===== src/rtl/mips_div_pkg.sv =====
// Shared types and constants for the MIPS iterative divider.
package mips_div_pkg;

  typedef enum logic [1:0] {
    DIV_IDLE,
    DIV_WORK,
    DIV_FIXUP
  } div_state_t;

  localparam int DIV_WIDTH = 32;
  localparam logic [DIV_WIDTH-1:0] DIV_ZERO_QUOTIENT = '1;

endpackage


===== src/rtl/div_sign_unit.sv =====
// Conditional two's-complement negate, used for operand magnitudes and result sign fix.
module div_sign_unit
  import mips_div_pkg::*;
#(
  parameter int WIDTH = DIV_WIDTH
) (
  input  logic [WIDTH-1:0] value,
  input  logic             negate,
  output logic [WIDTH-1:0] result
);

  assign result = negate ? (~value + WIDTH'(1)) : value;

endmodule


===== src/rtl/division.sv =====
// Restoring divider (DIV/DIVU): quotient to LO, remainder to HI, one quotient bit per cycle.
// Optional DIV_EARLY_EXIT_EN: skip the iteration when |dividend| < |divisor|.
//
// state     | meaning
// DIV_IDLE  | results valid, waiting for start
// DIV_WORK  | one restoring step per edge, WIDTH steps
// DIV_FIXUP | apply quotient/remainder signs, publish results
module division
  import mips_div_pkg::*;
#(
  parameter int  WIDTH = DIV_WIDTH,
  localparam int CNT_W = $clog2(WIDTH) + 1
) (
  input  logic             Clk,
  input  logic             reset,
  input  logic             start,
  input  logic             isSigned,
  input  logic [WIDTH-1:0] dividend,
  input  logic [WIDTH-1:0] divisor,
  output logic [WIDTH-1:0] quotient,
  output logic [WIDTH-1:0] remainder,
  output logic             endSignal,
  output logic             divZero,
  output logic [CNT_W-1:0] counter
);

  div_state_t       state, next_state;
  logic             sign_q, sign_r;
  logic [WIDTH-1:0] mag_n, mag_d, rem, q;
  logic [WIDTH-1:0] shared_in, shared_out, abs_d, fix_q;
  logic             shared_neg;
  logic [WIDTH:0]   trial;
  logic [WIDTH-1:0] trial_sub;
  logic             take;
  logic             accept, div_by_zero, early_exit;

  assign accept      = (state == DIV_IDLE) && start;
  assign div_by_zero = accept && (divisor == '0);

`ifdef DIV_EARLY_EXIT_EN
  assign early_exit = accept && !div_by_zero && (shared_out < abs_d);
`else
  assign early_exit = 1'b0;
`endif

  // The dividend negator is idle outside IDLE, so FIXUP borrows it for the remainder sign.
  assign shared_in  = (state == DIV_FIXUP) ? rem : dividend;
  assign shared_neg = (state == DIV_FIXUP) ? sign_r : (isSigned & dividend[WIDTH-1]);

  div_sign_unit #(.WIDTH(WIDTH)) u_shared_sign (
    .value (shared_in),
    .negate(shared_neg),
    .result(shared_out)
  );

  div_sign_unit #(.WIDTH(WIDTH)) u_abs_d (
    .value (divisor),
    .negate(isSigned & divisor[WIDTH-1]),
    .result(abs_d)
  );

  div_sign_unit #(.WIDTH(WIDTH)) u_fix_q (
    .value (q),
    .negate(sign_q),
    .result(fix_q)
  );

  // Trial value keeps the bit shifted out of rem so divisors above 2^(WIDTH-1) compare correctly.
  assign trial     = {rem, mag_n[WIDTH-1]};
  assign take      = trial >= {1'b0, mag_d};
  assign trial_sub = trial[WIDTH-1:0] - mag_d;

  always_ff @(posedge Clk or negedge reset) begin
    if (!reset) state <= DIV_IDLE;
    else        state <= next_state;
  end

  always_comb begin
    next_state = state;
    unique case (state)
      DIV_IDLE: begin
        if (accept && !div_by_zero) next_state = early_exit ? DIV_FIXUP : DIV_WORK;
      end
      DIV_WORK: begin
        if (counter == CNT_W'(WIDTH - 1)) next_state = DIV_FIXUP;
      end
      DIV_FIXUP: next_state = DIV_IDLE;
      default:   next_state = DIV_IDLE;
    endcase
  end

  always_comb begin
    endSignal = (state == DIV_IDLE);
  end

  always_ff @(posedge Clk or negedge reset) begin
    if (!reset) begin
      sign_q    <= 1'b0;
      sign_r    <= 1'b0;
      mag_n     <= '0;
      mag_d     <= '0;
      rem       <= '0;
      q         <= '0;
      counter   <= '0;
      quotient  <= '0;
      remainder <= '0;
      divZero   <= 1'b0;
    end else begin
      unique case (state)
        DIV_IDLE: begin
          if (div_by_zero) begin
            quotient  <= {WIDTH{1'b1}};
            remainder <= dividend;
            divZero   <= 1'b1;
          end else if (accept) begin
            sign_q  <= isSigned & (dividend[WIDTH-1] ^ divisor[WIDTH-1]);
            sign_r  <= isSigned & dividend[WIDTH-1];
            mag_n   <= shared_out;
            mag_d   <= abs_d;
            rem     <= early_exit ? shared_out : '0;
            q       <= '0;
            counter <= '0;
            divZero <= 1'b0;
          end
        end
        DIV_WORK: begin
          mag_n   <= {mag_n[WIDTH-2:0], 1'b0};
          rem     <= take ? trial_sub : trial[WIDTH-1:0];
          q       <= {q[WIDTH-2:0], take};
          counter <= counter + CNT_W'(1);
        end
        DIV_FIXUP: begin
          quotient  <= fix_q;
          remainder <= shared_out;
        end
        default: ;
      endcase
    end
  end

endmodule


===== config.mk =====
export PLATFORM = asap7
export DESIGN_NAME = division
export DESIGN_NICKNAME = d
export VERILOG_FILES = /design/src/rtl/mips_div_pkg.sv /design/src/rtl/div_sign_unit.sv /design/src/rtl/division.sv
export SDC_FILE = /design/constraint.sdc
export NUM_CORES = 1
export LEC_CHECK = 0
export BUFFER_PORTS_ARGS = -buffer_cell BUFx3_ASAP7_75t_R
export CAP_MARGIN = 40
export CORE_UTILIZATION = 30
export CORNER = TC
export DETAILED_ROUTE_END_ITERATION = 8
export GPL_TIMING_DRIVEN = 0
export MAX_ROUTING_LAYER = M5
export SETUP_SLACK_MARGIN = 50.0
export SLEW_MARGIN = 20
export SYNTH_ARGS = -nofsm -noshare
export SYNTH_HDL_FRONTEND = slang
export SYNTH_SLANG_ARGS = --single-unit

===== constraint.sdc =====
# times in ps, capacitances in fF
create_clock -name Clk -period 740 [get_ports Clk]
set_input_delay 148 -clock Clk [delete_from_list [all_inputs] [get_ports Clk]]
set_output_delay 148 -clock Clk [all_outputs]
set_load 2 [all_outputs]

==> impl.org, run 1 <==
** Status
- Status :: complete, no violations

** Routing
- Summing over every cut layer, the via total after detailed routing is 16041.
- Number of vias per cell after detailed routing :: 7.63
- Final ANT Viol Nets :: 0
- Detailed routing placed a total of 2.92 mm of wire on M3.
- After detailed routing, the average wire length per cell comes to 2.78 um.
- Number of search-and-repair iterations in the first detailed-routing pass :: 4
- Wirelength, routed :: 5.85 mm
- M2 routed wirelength after detailed routing :: 2.27 mm
- In this run, the number of DRC markers left after iteration 0 of detailed routing was 330.
- Detailed routing placed a total of 541 um of wire on M4.
- After detailed routing, the number of remaining DRC violations is 0.

** Setup path
- Slowest CP cell :: OR5x1_ASAP7_75t_R
- CP endpoint kind :: flip-flop
- Top fanout value on the critical path :: 10
- Data on the critical path is required at its endpoint by 796 ps.
- Gate family responsible for the most delay along the worst path :: simple AND/OR/NAND/NOR gates
- Startpoint type of the worst setup path :: input port
- The number of buffers and inverters on the critical path is 4.
- Worst endpoint data arrival time :: 721 ps
- For this run, the slowest stage of the critical path takes 71 ps.
- Ordered list of cells on the worst path :: BUFx3 > OR5x1 > OR5x1 > OR5x1 > OR4x1 > OR3x1 > OR5x1 > BUFx3 > OA211x2 > BUFx3 > BUFx3 > OAI22x1
- The critical path in this run is classified as in2reg.

** Timing
- Hold slack :: 56.7 ps
- Worst-margin pin slew :: 188 ps
- Setup slack on the critical path of the routed design comes to 74.5 ps.
- Max Slew Vio Count :: 0
- Remaining max-slew budget at the tightest pin :: 41.2%
- Across the routed clock network, the largest skew measured is 7.84 ps.
- The number of hold violations in the final report was 0.
- Fin crit share :: 89.9%
- Setup repair after global routing missed its margin :: false
- Highest Clock Rate :: 1.50 GHz
- Setup violation total in the final timing report :: 0
- Final worst path period need :: 665 ps

** Synthesis
- After synthesis the cells add up to 210 sq um.
- After synthesis the netlist holds a flip-flop and latch count of 203.
- Top post-synthesis cells by area :: DFFASRHQNx1_ASAP7_75t_R 37%, XNOR2x2_ASAP7_75t_R 9.2%, OA21x2_ASAP7_75t_R 5.6%, AO21x1_ASAP7_75t_R 5.1%, NAND2x1_ASAP7_75t_R 3.3%
- Synth cell types :: 37
- Mapped Avg Cell Area :: 0.141 sq um
- For this run, the number of Yosys warnings is 1.
- Top cells by count, synth :: 203 x DFFASRHQNx1_ASAP7_75t_R, 140 x INVx1_ASAP7_75t_R, 122 x AO21x1_ASAP7_75t_R
- In the synthesized netlist the async set-or-reset flop fraction comes to 100%.
- In the post-synthesis netlist, the cell with the most instances is DFFASRHQNx1_ASAP7_75t_R.
- Dominant cell type by area after synthesis :: DFFASRHQNx1_ASAP7_75t_R
- Most used DFF post-synth :: DFFASRHQNx1_ASAP7_75t_R
- For this run, the register share of the synthesized area comes to 36.7%.
- The share of synthesized area in the top cell type comes to 36.7%.
- Synthesized instance count :: 1493

** Clock network
- Hold-fix buffers, CTS :: 0
- Clock latency on the worst-skew pair, taken at its later pin, is 84 ps.
- Clock buffer depth :: 3
- Clock tree synthesis inserted a total of 14 buffers.
- TritonCTS built the clock tree.
- The clock net in this run drives a total of 203 sinks.
- In this run, post-CTS repair resized a total of 0 instances.
- CTS built an H-tree with a depth of 1.
- Setup repair bufs after CTS :: 0
- Clock slew at the register clock pins of the worst setup and hold paths :: 15 ps
- The root buffer cell chosen for the clock tree is BUFx8_ASAP7_75t_R.

** Floorplan
- Die Wd :: 28.4 um
- Height of the die :: 28.4 um
- Standard-cell rows :: 97
- Effective utilization at floorplan :: 30.3%
- During I/O placement, the number of pins put on the boundary was 140.
- Overall die area :: 809 sq um
- Floorplan core area :: 692 sq um

** Layout
- Final net count :: 1922
- Final Cell Area :: 245 sq um
- Excluding fillers, the count of instances in the completed layout stands at 2103.
- # diodes :: 0
- In the final layout, the share of cells above drive strength 1 is 38.6%.
- Compared with the post-synthesis result, the final layout area differs by 16.6%.
- Fill cells in the final layout number 3255.

** Placed design
- After legalization and detailed placement, the total HPWL measured 4.70 mm.
- Port buffer count :: 139
- Routability-driven placement finished with a final weighted congestion of 0.640.
- In this run, placement finished with an instance count of 2080.
- OpenSTA, run right after detailed placement, puts the worst setup slack at -4.46 ps.
- Post-Place Cell Area :: 239 sq um

** GRT
- The via count of the first global-routing pass came to 14231.
- The first global-routing pass estimated 8.51 mm of wire.
- Maximum number of pins on one net before global-route repair :: 76
- Total global-route track usage :: 11.1%
- After global routing the overflow that remains totals 0.

** Flow run
- Max_cap viols :: 0

** Power
- In this run the power density over the cells is 7780 nW/um^2.
- Power comes to 1.90 mW.
- The analysis attributes to cell leakage a power of 187 nW.
- The worst-case IR drop observed on VDD is 2230 uV.

** Hold path
- In this run the worst hold path is classified as reg2reg.
[final cells by class]
type | instances | area [sq um] | area share [%]
well taps | 243 | 7.09 | 2.90
inverters | 140 | 6.12 | 2.50
clock buffers | 20 | 5.07 | 2.07
flip-flops and latches | 203 | 77.0 | 31.5
tie cells | 203 | 8.88 | 3.63
clock inverters | 3 | 0.262 | 0.107
repair buffers | 142 | 13.6 | 5.54
plain buffers | 97 | 7.17 | 2.93
multi-input cells | 1052 | 120 | 48.9
[routing by layer]
layer	up-vias	share of wire [%]	GRT usage [%]
M7	-	0	-
M6	0	0	-
M5	0	1.9	1.13
M4	103	9.3	1.59
M3	960	50	18.0
M2	9228	39	20.6
M1	5750	-	-
[logic make-up after synthesis]
logic type,share of synthesized area [%]
buffers and inverters,6.34
other,0.0208
xor gates and xnor gates,11.6
adders and majority gates,1.35
and+or+nand+nor,15.5
AOI/OAI and AO/OA,28.5
DFF,36.7
[through the flow]
stage | util (%) | TNS (ps)
floorplan | - | 0
global placement | 34.4 | 0
detailed placement | 34.6 | -9.94
CTS | 35.4 | 0
global route | 35.4 | 0
finish | 35.4 | 0
[power breakdown]
| part | internal, mW | switching, mW | leakage [nW] | total, mW |
|---|---|---|---|---|
| Sequential | 0.412 | 0.121 | 35.0 | 0.532 |
| Clock | 0.144 | 0.120 | 8.08 | 0.264 |
| Combinational | 0.590 | 0.517 | 144 | 1.11 |
[path summary, 6_finish.rpt]
check,start,endpoint,slack [ps],depth (start not counted)
min in group asynchronous,reset,remainder[8],87,2
max,divisor[3],q[27],75,12
min,quotient[29],quotient[29],57,1
max in group asynchronous,reset,rem[21],521,3
max reg2reg,rem[0],rem[18],199,12
min reg2reg,quotient[29],quotient[29],57,1
[sequential cells by signal, summed over array words and instances (netlist names)]
register	flops
state	2
mag_d	32
mag_n	32
quotient	32
counter	6
sign_q	1
sign_r	1
divZero	1
remainder	32
q	32
rem	32
[placed cells by master, fill, tap and decap left out, drive strengths merged, types with 32 or more instances in the layout]
cell / count
AND2: 70
AND3: 49
AO21: 122
AO32: 38
AOI21: 52
AOI22: 33
BUF: 259
DFFASRHQN: 203
INV: 143
NAND2: 79
OA21: 115
OA211: 55
OAI21: 42
OAI22: 34
OR2: 32
OR3: 59
TIEHI: 203
XNOR2: 120
XOR2: 32
Power figures use the tool's default switching activity.
==> run 2: changes to the inputs <==
--- a/config.mk
+++ b/config.mk
@@ -6,9 +6,9 @@
 export NUM_CORES = 1
 export LEC_CHECK = 0
 export BUFFER_PORTS_ARGS = -buffer_cell BUFx3_ASAP7_75t_R
-export CAP_MARGIN = 40
 export CORE_UTILIZATION = 30
 export CORNER = TC
+export CTS_BUF_LIST = BUFx8_ASAP7_75t_R
 export DETAILED_ROUTE_END_ITERATION = 8
 export GPL_TIMING_DRIVEN = 0
 export MAX_ROUTING_LAYER = M5
==> run 2 against run 1 <==
Compared with the run above:
- wire length grew 0.70%
- global-route usage grew 0.060 points
- clock skew shrank 2.0 ps
- sequential share of layout area shrank 0.16 points
- maximum frequency shrank 0.13%
- critical path depth grew 1
- clock power grew 6%
- hold slack gained 0.18 ps
- first-iteration DRC count grew 2.7%
- critical path type unchanged
- critical endpoint is now remainder[7]
==> impl.org, run 2 (synthesis results as in run 1) <==
** Clock network
- Post-cts resize count :: 0 (unchanged)
- Hold-fix buffers, CTS :: 0 (unchanged)
- The H-tree level count was 1 (unchanged).
- Num CTS Buffers :: 27 (+13)
- Num Clock Sinks :: 203 (unchanged)
- Clock slew at the register clock pins of the worst setup and hold paths :: 14 ps (about the same)
- TritonCTS built the clock tree.
- Clock buffer depth :: 3 (unchanged)
- Setup repair bufs after CTS :: 0 (unchanged)
- Clock latency reported for the late side of the worst-skew pair :: 86 ps (about the same)
- Clock Root Buffer :: BUFx8_ASAP7_75t_R

** Power
- The portion of total power attributed to sequential cells is 27.7% (-0.3 points).
- The combinational fraction of design power is 57.7% (-0.4 points).
- Leakage Power :: 188 nW (+0.33%)
- Worst IR drop on VDD :: 2250 uV (+1.1%)
- Net switching power :: 0.759 mW (+0.16%)
- Internal Pwr Total :: 1.16 mW (+1.3%)
- Total power consumption of the routed design :: 1.92 mW (+0.84%)
- Switching portion of total power :: 39.5% (-0.27 points)
- Clk pwr share :: 14.6% (+0.7 points)
- Power Density :: 7810 nW/um^2 (+0.33%)

** Timing
- The slew at the pin closest to its max-slew limit was 203 ps (+14.9 ps).
- The timing-limited maximum frequency came to 1.50 GHz (-0.13%).
- Fin crit share :: 90.0% (+0.12 points)
- The worst-case hold slack is 56.9 ps (+0.177 ps).
- Setup violation total in the final timing report :: 0 (unchanged)
- Remaining max-slew budget at the tightest pin :: 36.5% (-4.7 points)
- Minimum setup slack in the final design :: 73.7 ps (-0.863 ps)
- Clk_skew :: 5.85 ps (-1.99 ps)
- The final number of max-transition violations was 0 (unchanged).
- Setup repair after global routing left no endpoint under its margin.
- The post-route minimum period is 666 ps (+0.863 ps).
- The number of hold violations in the final report was 0 (unchanged).

** GRT
- Vias in the first global route :: 14334 (+0.72%)
- First-pass GRT wire length :: 8.55 mm (+0.38%)
- Maximum number of pins on one net before global-route repair :: 76 (unchanged)
- Total overflow reported by the global router :: 0 (unchanged)
- The global-route total usage across every layer was 11.2% (+0.060 points).

** Routing
- Final ANT Viol Nets :: 0 (unchanged)
- The average wire per standard cell is 2.77 um (-0.29%).
- The via-per-instance ratio came to 7.56 (-0.87%).
- The number of iterations in the first detailed-routing pass came to 6 (+2).
- The wire length after detailed routing came to 5.89 mm (+0.70%).
- The DRC violation total after the first TritonRoute iteration came to 339 (+2.7%).
- Vias post-DR :: 16060 (+0.12%)
- Number of DRC violations after detailed routing :: 0 (unchanged)

** Floorplan
- Floorplan core area :: 692 sq um (unchanged)
- The number of top-level pins is 140 (unchanged).
- The die area was 809 sq um (unchanged).
- Effective utilization at floorplan :: 30.3% (unchanged)
- The overall die height was 28.4 um (unchanged).
- The die boundary width is 28.4 um (unchanged).
- Standard-cell rows :: 97 (unchanged)

** Hold path
- Hold/Removal Path Class :: reg2reg

** Setup path
- Top fanout value on the critical path :: 10 (unchanged)
- Worst path bufs/invs :: 4 (unchanged)
- The cell family contributing the most delay on the critical path is simple AND/OR/NAND/NOR gates.
- Endpoint of the most critical register-to-register path :: rem[18]
- Startpoint type of the worst setup path :: input port
- Required @ worst endpoint :: 805 ps (+9 ps)
- Among the stages of the critical path, the cell type that occurs most often is OR5x1_ASAP7_75t_R.
- Ordered list of cells on the worst path :: BUFx3 > OR5x1 > OR5x1 > OR5x1 > OR4x1 > OR3x1 > OR5x1 > BUFx3 > AO21x1 > BUFx2 > BUFx2 > NAND2x1 > OA21x2
- Cell count along the critical path :: 13 (+1)
- The critical path is of the in2reg type.
- On the critical path, the stage with the largest delay is an instance of OR5x1_ASAP7_75t_R.
- The data arrival time of the critical path was 731 ps (+10 ps).
- Launching instance or port of the critical path :: divisor[3]
- Reg2Reg Depth :: 12 (unchanged)
- STA classifies the critical path endpoint as a flip-flop.
- In this run the critical register-to-register path is launched from rem[0].
- The delay contributed by the slowest stage of the critical path came to 71 ps (about the same).
- R2R setup slack :: 201 ps (+3 ps)
- Worst setup endpoint :: remainder[7]

** Layout
- Fraction of layout cells with a size suffix above 1 :: 39.1% (+0.53 points)
- The number of fill cells in the layout was 3279 (+0.74%).
- Syn-to-layout area delta :: 17.2%
- FF/Latch Area :: 77.0 sq um (unchanged)
- The library cells used most frequently in the layout, excluding fill and tap cells, are 203 x DFFASRHQNx1_ASAP7_75t_R, 203 x TIEHIx1_ASAP7_75t_R, 145 x BUFx3_ASAP7_75t_R.
- Final Cell Area :: 246 sq um (+0.51%)
- The area of the multi-input gates came to 120 sq um (unchanged).
- # diodes :: 0 (unchanged)
- The final net count was 1935 (+0.68%).

** Placed design
- Hpwl dp :: 4.70 mm (unchanged)
- Routability-driven placement congestion ratio :: 0.640 (unchanged)
- Post-Place Cell Area :: 239 sq um (unchanged)
- Port buffer count :: 139 (unchanged)
- The pre-CTS setup slack came to -4.46 ps (unchanged).

** Flow run
- Max_cap viols :: 0 (unchanged)

** Status
- Status :: complete, no violations
-- run 2: changes by cell type in the layout (fill, tap and decap cells not counted) --
cell                 change
BUFx10_ASAP7_75t_R       -1
BUFx16f_ASAP7_75t_R     -12
BUFx2_ASAP7_75t_R        -2
BUFx8_ASAP7_75t_R       +29
INVx1_ASAP7_75t_R        +3
INVx2_ASAP7_75t_R        +4
INVx3_ASAP7_75t_R        +1
INVx4_ASAP7_75t_R        -1
INVx5_ASAP7_75t_R        -1
INVx6_ASAP7_75t_R        +1
-- run 2: worst min-delay path by stage --
| stage | slack [ps] | startpoint | endpoint | cells past startpoint |
|---|---|---|---|---|
| floorplan | 55 | mag_n[11] | mag_n[11] | 1 |
| global placement | 57 | mag_n[6] | mag_n[6] | 1 |
| detailed placement | 57 | mag_n[9] | mag_n[9] | 1 |
| CTS | 57 | quotient[15] | quotient[15] | 1 |
| global route | 59 | quotient[21] | quotient[21] | 1 |
| finish | 57 | quotient[29] | quotient[29] | 1 |
-- run 2: per-layer routing --
layer,wire [um],track usage (%)
M7,0,-
M2,2280,20.5
M4,539,1.76
M5,151,1.44
M6,0,-
M3,2910,17.9
-- run 2: power groups by stage --
stage | clock network, mW | registers [mW] | logic (mW)
2_1_floorplan | 0 | 0.511 | 0.961
3_3_place_gp | 0 | 0.536 | 1.09
3_5_place_dp | 0 | 0.536 | 1.10
4_1_cts | 0.283 | 0.531 | 1.10
5_1_grt | 0.295 | 0.539 | 1.15
6_report | 0.280 | 0.533 | 1.11
-- run 2: cell type report --
| cell class | count | share of cell area, % |
|---|---|---|
| Multi-Input combinational cell | 1052 | 48.6 |
| Sequential cell | 203 | 31.3 |
| Timing Repair Buffer | 142 | 5.51 |
| Tie cell | 203 | 3.61 |
| Buffer | 97 | 2.92 |
| Tap cell | 243 | 2.88 |
| Inverter | 140 | 2.49 |
| Clock buffer | 34 | 2.42 |
| Clock inverter | 10 | 0.255 |
-- run 2: stage by stage --
stage / setup TNS, ps / instances / utilization, %
4_1_cts: 0 / 2124 / 35.6
3_5_place_dp: -9.94 / 2080 / 34.6
3_3_place_gp: 0 / 2077 / 34.4
6_report: 0 / 2124 / 35.6
2_1_floorplan: 0 / 1695 / -
5_1_grt: 0 / 2124 / 35.6
-- run 2: worst register-to-register path: cells and delay by family, from the launching register on --
family	cells	stage delay, ps
AO/OA/AOI/OAI	5	176
buffers and inverters	3	124
flip-flops	1	91
AND/OR/NAND/NOR	4	125
==> run 3: changes to the inputs <==
--- a/config.mk
+++ b/config.mk
@@ -8,7 +8,6 @@
 export BUFFER_PORTS_ARGS = -buffer_cell BUFx3_ASAP7_75t_R
 export CORE_UTILIZATION = 30
 export CORNER = TC
-export CTS_BUF_LIST = BUFx8_ASAP7_75t_R
 export DETAILED_ROUTE_END_ITERATION = 8
 export GPL_TIMING_DRIVEN = 0
 export MAX_ROUTING_LAYER = M5
==> constraint.sdc (replaced) <==
# times in ps, capacitances in fF
create_clock -name Clk -period 550 [get_ports Clk]
set_input_delay 110 -clock Clk [delete_from_list [all_inputs] [get_ports Clk]]
set_output_delay 110 -clock Clk [all_outputs]
set_load 2 [all_outputs]
==> run 3 against run 2 <==
Compared with the run above:
- via count is 1.4% higher
- clock skew is 1.7 ps higher
- setup slack worse by 34 ps
- first-iteration DRC count is 23% higher
- sequential cell count stayed put
- core utilization is 0.95 points higher
- highest routed layer unchanged
==> impl.org, run 3 (synthesis results as in run 1) <==
** Setup path
- Startpoint type of the worst setup path :: input port
- Worst endpoint data arrival time :: 568 ps (-163 ps)
- The slowest stage of the critical path belongs to the cell OA211x2_ASAP7_75t_R.
- Highest cell delay on the worst timing path :: 53 ps (-18 ps)
- The total number of cells along the worst setup path came to 12 (-1).
- On the critical path the largest part of the delay comes from simple AND/OR/NAND/NOR gates.
- The sum of buffers and inverters on the critical path came to 4 (unchanged).
- The number of cells traversed by the worst register-to-register path is 12 (unchanged).
- Top fanout value on the critical path :: 10 (unchanged)
- Path type of the worst setup path :: in2reg
- Top cell by count, worst path :: OR5x1_ASAP7_75t_R
- Required @ worst endpoint :: 608 ps (-197 ps)
- The worst setup path is captured at a flip-flop.
- The signal on the critical path passes through BUFx12f > OR5x1 > OR5x1 > OR5x1 > OR4x1 > OR3x2 > OR5x1 > BUFx6f > OA211x2 > BUFx6f > BUFx12f > OAI22x1.

** Layout
- Count of filler cells inserted in the layout :: 3292 (+0.40%)
- The area growth from synthesis to layout is 20.3%.
- Count of non-filler cells in the finished layout :: 2146 (+1.0%)
- Commonest cells after routing, fill and taps aside :: 203 x DFFASRHQNx1_ASAP7_75t_R, 203 x TIEHIx1_ASAP7_75t_R, 180 x BUFx3_ASAP7_75t_R
- The share of layout cells above drive strength 1 came to 40.5% (+1.4 points).
- The number of diodes came to 0 (unchanged).
- Final net count :: 1964 (+1.5%)

** Routing
- Number of DRC violations after detailed routing :: 0 (unchanged)
- Number of search-and-repair iterations in the first detailed-routing pass :: 4 (-2)
- The average wire per standard cell was 2.72 um (-1.8%).
- Iteration-0 DRC count of the detailed router :: 417 (+23%)
- Final ANT Viol Nets :: 0 (unchanged)
- Number of vias per cell after detailed routing :: 7.59 (+0.39%)
- The total number of vias was 16289 (+1.4%).
- The wire length after detailed routing is 5.84 mm (-0.76%).

** GRT
- The global-route total usage across every layer is 11.1% (-0.065 points).
- The largest net degree at the start of global routing came to 62 (-18%).
- The wire length of the first global-routing pass came to 8.58 mm (+0.39%).
- The via count of the first global-routing pass was 14517 (+1.3%).
- Total overflow reported by the global router :: 0 (unchanged)

** Hold path
- The worst hold path belongs to the class in2async.

** Power
- Total power consumption of the routed design :: 2.63 mW (+37%)
- The power per cell area came to 10400 nW/um^2 (+33%).
- Leakage Power :: 205 nW (+9.2%)
- The maximum resistive drop on vdd came to 3100 uV (+38%).

** Floorplan
- The die area came to 809 sq um (unchanged).
- The effective utilization at floorplan was 30.3% (unchanged).
- Standard-cell rows :: 97 (unchanged)
- Die Wd :: 28.4 um (unchanged)
- Floorplan core area :: 692 sq um (unchanged)
- The number of top-level pins was 140 (unchanged).
- The overall die height was 28.4 um (unchanged).

** Timing
- Clk_skew :: 7.54 ps (+1.69 ps)
- Max Slew Vio Count :: 0 (unchanged)
- Derived from the worst setup path, the maximum achievable clock frequency is 1.96 GHz.
- Remaining max-slew budget at the tightest pin :: 59.6% (+23 points)
- The final setup slack of the worst path is 39.2 ps (-34.5 ps).
- Hold slack :: 26.1 ps (-30.8 ps)
- The final-report setup violation count came to 0 (unchanged).
- The worst path needs 511 ps of the cycle, external delays included.
- Worst-margin pin slew :: 129 ps (-73.8 ps)
- Hold Vio Cnt, Final :: 0 (unchanged)
- After layout, the worst path uses 92.9% of the clock period.
- Final setup TNS :: 0 ps (unchanged)
- Setup repair after global routing missed its margin :: true

** Placed design
- Setup WS pre-CTS :: -117 ps (-113 ps)
- The number of cells after detailed placement is 2080 (unchanged).
- Hpwl dp :: 4.69 mm (-0.30%)
- The routability-driven placement congestion ratio is 0.627 (-2.1%).
- The number of port buffers was 139 (unchanged).

** Clock network
- Clock buffer depth :: 3 (unchanged)
- The number of sinks driven by the clock tree is 203 (unchanged).
- The total clock buffers created by CTS came to 14 (-48%).
- The H-tree level count is 1 (unchanged).
- The later-pin clock latency in the skew report was 85 ps (about the same).
- TritonCTS built the clock tree.
- The clock-pin slew on the worst setup and hold paths came to 16 ps (+2 ps).
- In this run the clock root is driven by a BUFx8_ASAP7_75t_R.

** Flow run
- Max_cap viols :: 0 (unchanged)

** Status
- The run finished with clean final reports.
run 3: cell count changes in the layout (fill, tap and decap cells not counted), moves of 6 or more:
| cell | change |
|---|---|
| BUFx12f_ASAP7_75t_R | +11 |
| BUFx16f_ASAP7_75t_R | +12 |
| BUFx2_ASAP7_75t_R | -27 |
| BUFx3_ASAP7_75t_R | +35 |
| BUFx4f_ASAP7_75t_R | +6 |
| BUFx6f_ASAP7_75t_R | +19 |
| BUFx8_ASAP7_75t_R | -29 |
run 3: power by group:
part / switching [mW] / internal (mW)
combinational: 0.720 / 0.844
clock: 0.167 / 0.189
sequential: 0.153 / 0.554
total: 1.04 / 1.59
run 3: worst register-to-register path: stages, from the launching register on:
cell                     delay (ps)
DFFASRHQNx1_ASAP7_75t_R          86
XNOR2x2_ASAP7_75t_R              45
AND4x1_ASAP7_75t_R               38
AND5x1_ASAP7_75t_R               40
AND5x1_ASAP7_75t_R               44
NAND2x1_ASAP7_75t_R              10
OA211x2_ASAP7_75t_R              33
OAI21x1_ASAP7_75t_R              23
NOR2x1_ASAP7_75t_R               28
BUFx4f_ASAP7_75t_R               32
BUFx4f_ASAP7_75t_R               32
OA21x2_ASAP7_75t_R               42
OAI22x1_ASAP7_75t_R              14
run 3: final cells by class:
cell class	count	area, sq um	share of cell area (%)
Timing Repair Buffer	184	18.0	7.13
Multi-Input combinational cell	1052	120	47.5
Inverter	140	6.15	2.44
Tie cell	203	8.88	3.52
Clock inverter	5	0.496	0.196
Tap cell	243	7.09	2.81
Clock buffer	19	4.87	1.93
Sequential cell	203	77.0	30.5
Buffer	97	10.0	3.98
run 3: worst paths after layout:
check / end / slack, ps / start
worst max-delay path: rem[18] / 39 / divisor[4]
worst min-delay path: remainder[8] / 26 / reset
worst max register to register: rem[18] / 59 / mag_d[5]
worst min register to register: quotient[6] / 57 / quotient[6]
max in group asynchronous: rem[21] / 369 / reset
min in group Clk: mag_d[31] / 53 / divisor[31]
run 3: repair_timing:
item / CTS / global route
cloned: 2 / 0
setup endpoints to repair: 201 / 104
resized for setup: 36 / 8
pin swaps: 7 / 6
hold buffers: 0 / 0
setup buffers: 16 / 24
run 3: stage by stage:
stage | util [%] | instance area [sq um]
after floorplan | - | 221
after global placement | 34.7 | 240
after detailed placement | 34.9 | 242
after CTS | 36.2 | 250
after global routing | 36.5 | 252
final | 36.5 | 252
run 3: metal layers:
layer  global-route usage (%)  up-vias  routed length, um  share of wire (%)
M4                       1.76       91                543                9.3
M5                       1.14        0                116                2.0
M2                       20.1     9352               2230                 38
M7                          -        -                  0                  0
M6                          -        0                  0                  0
M1                          -     5835                  -                  -
M3                       18.2     1011               2950                 50
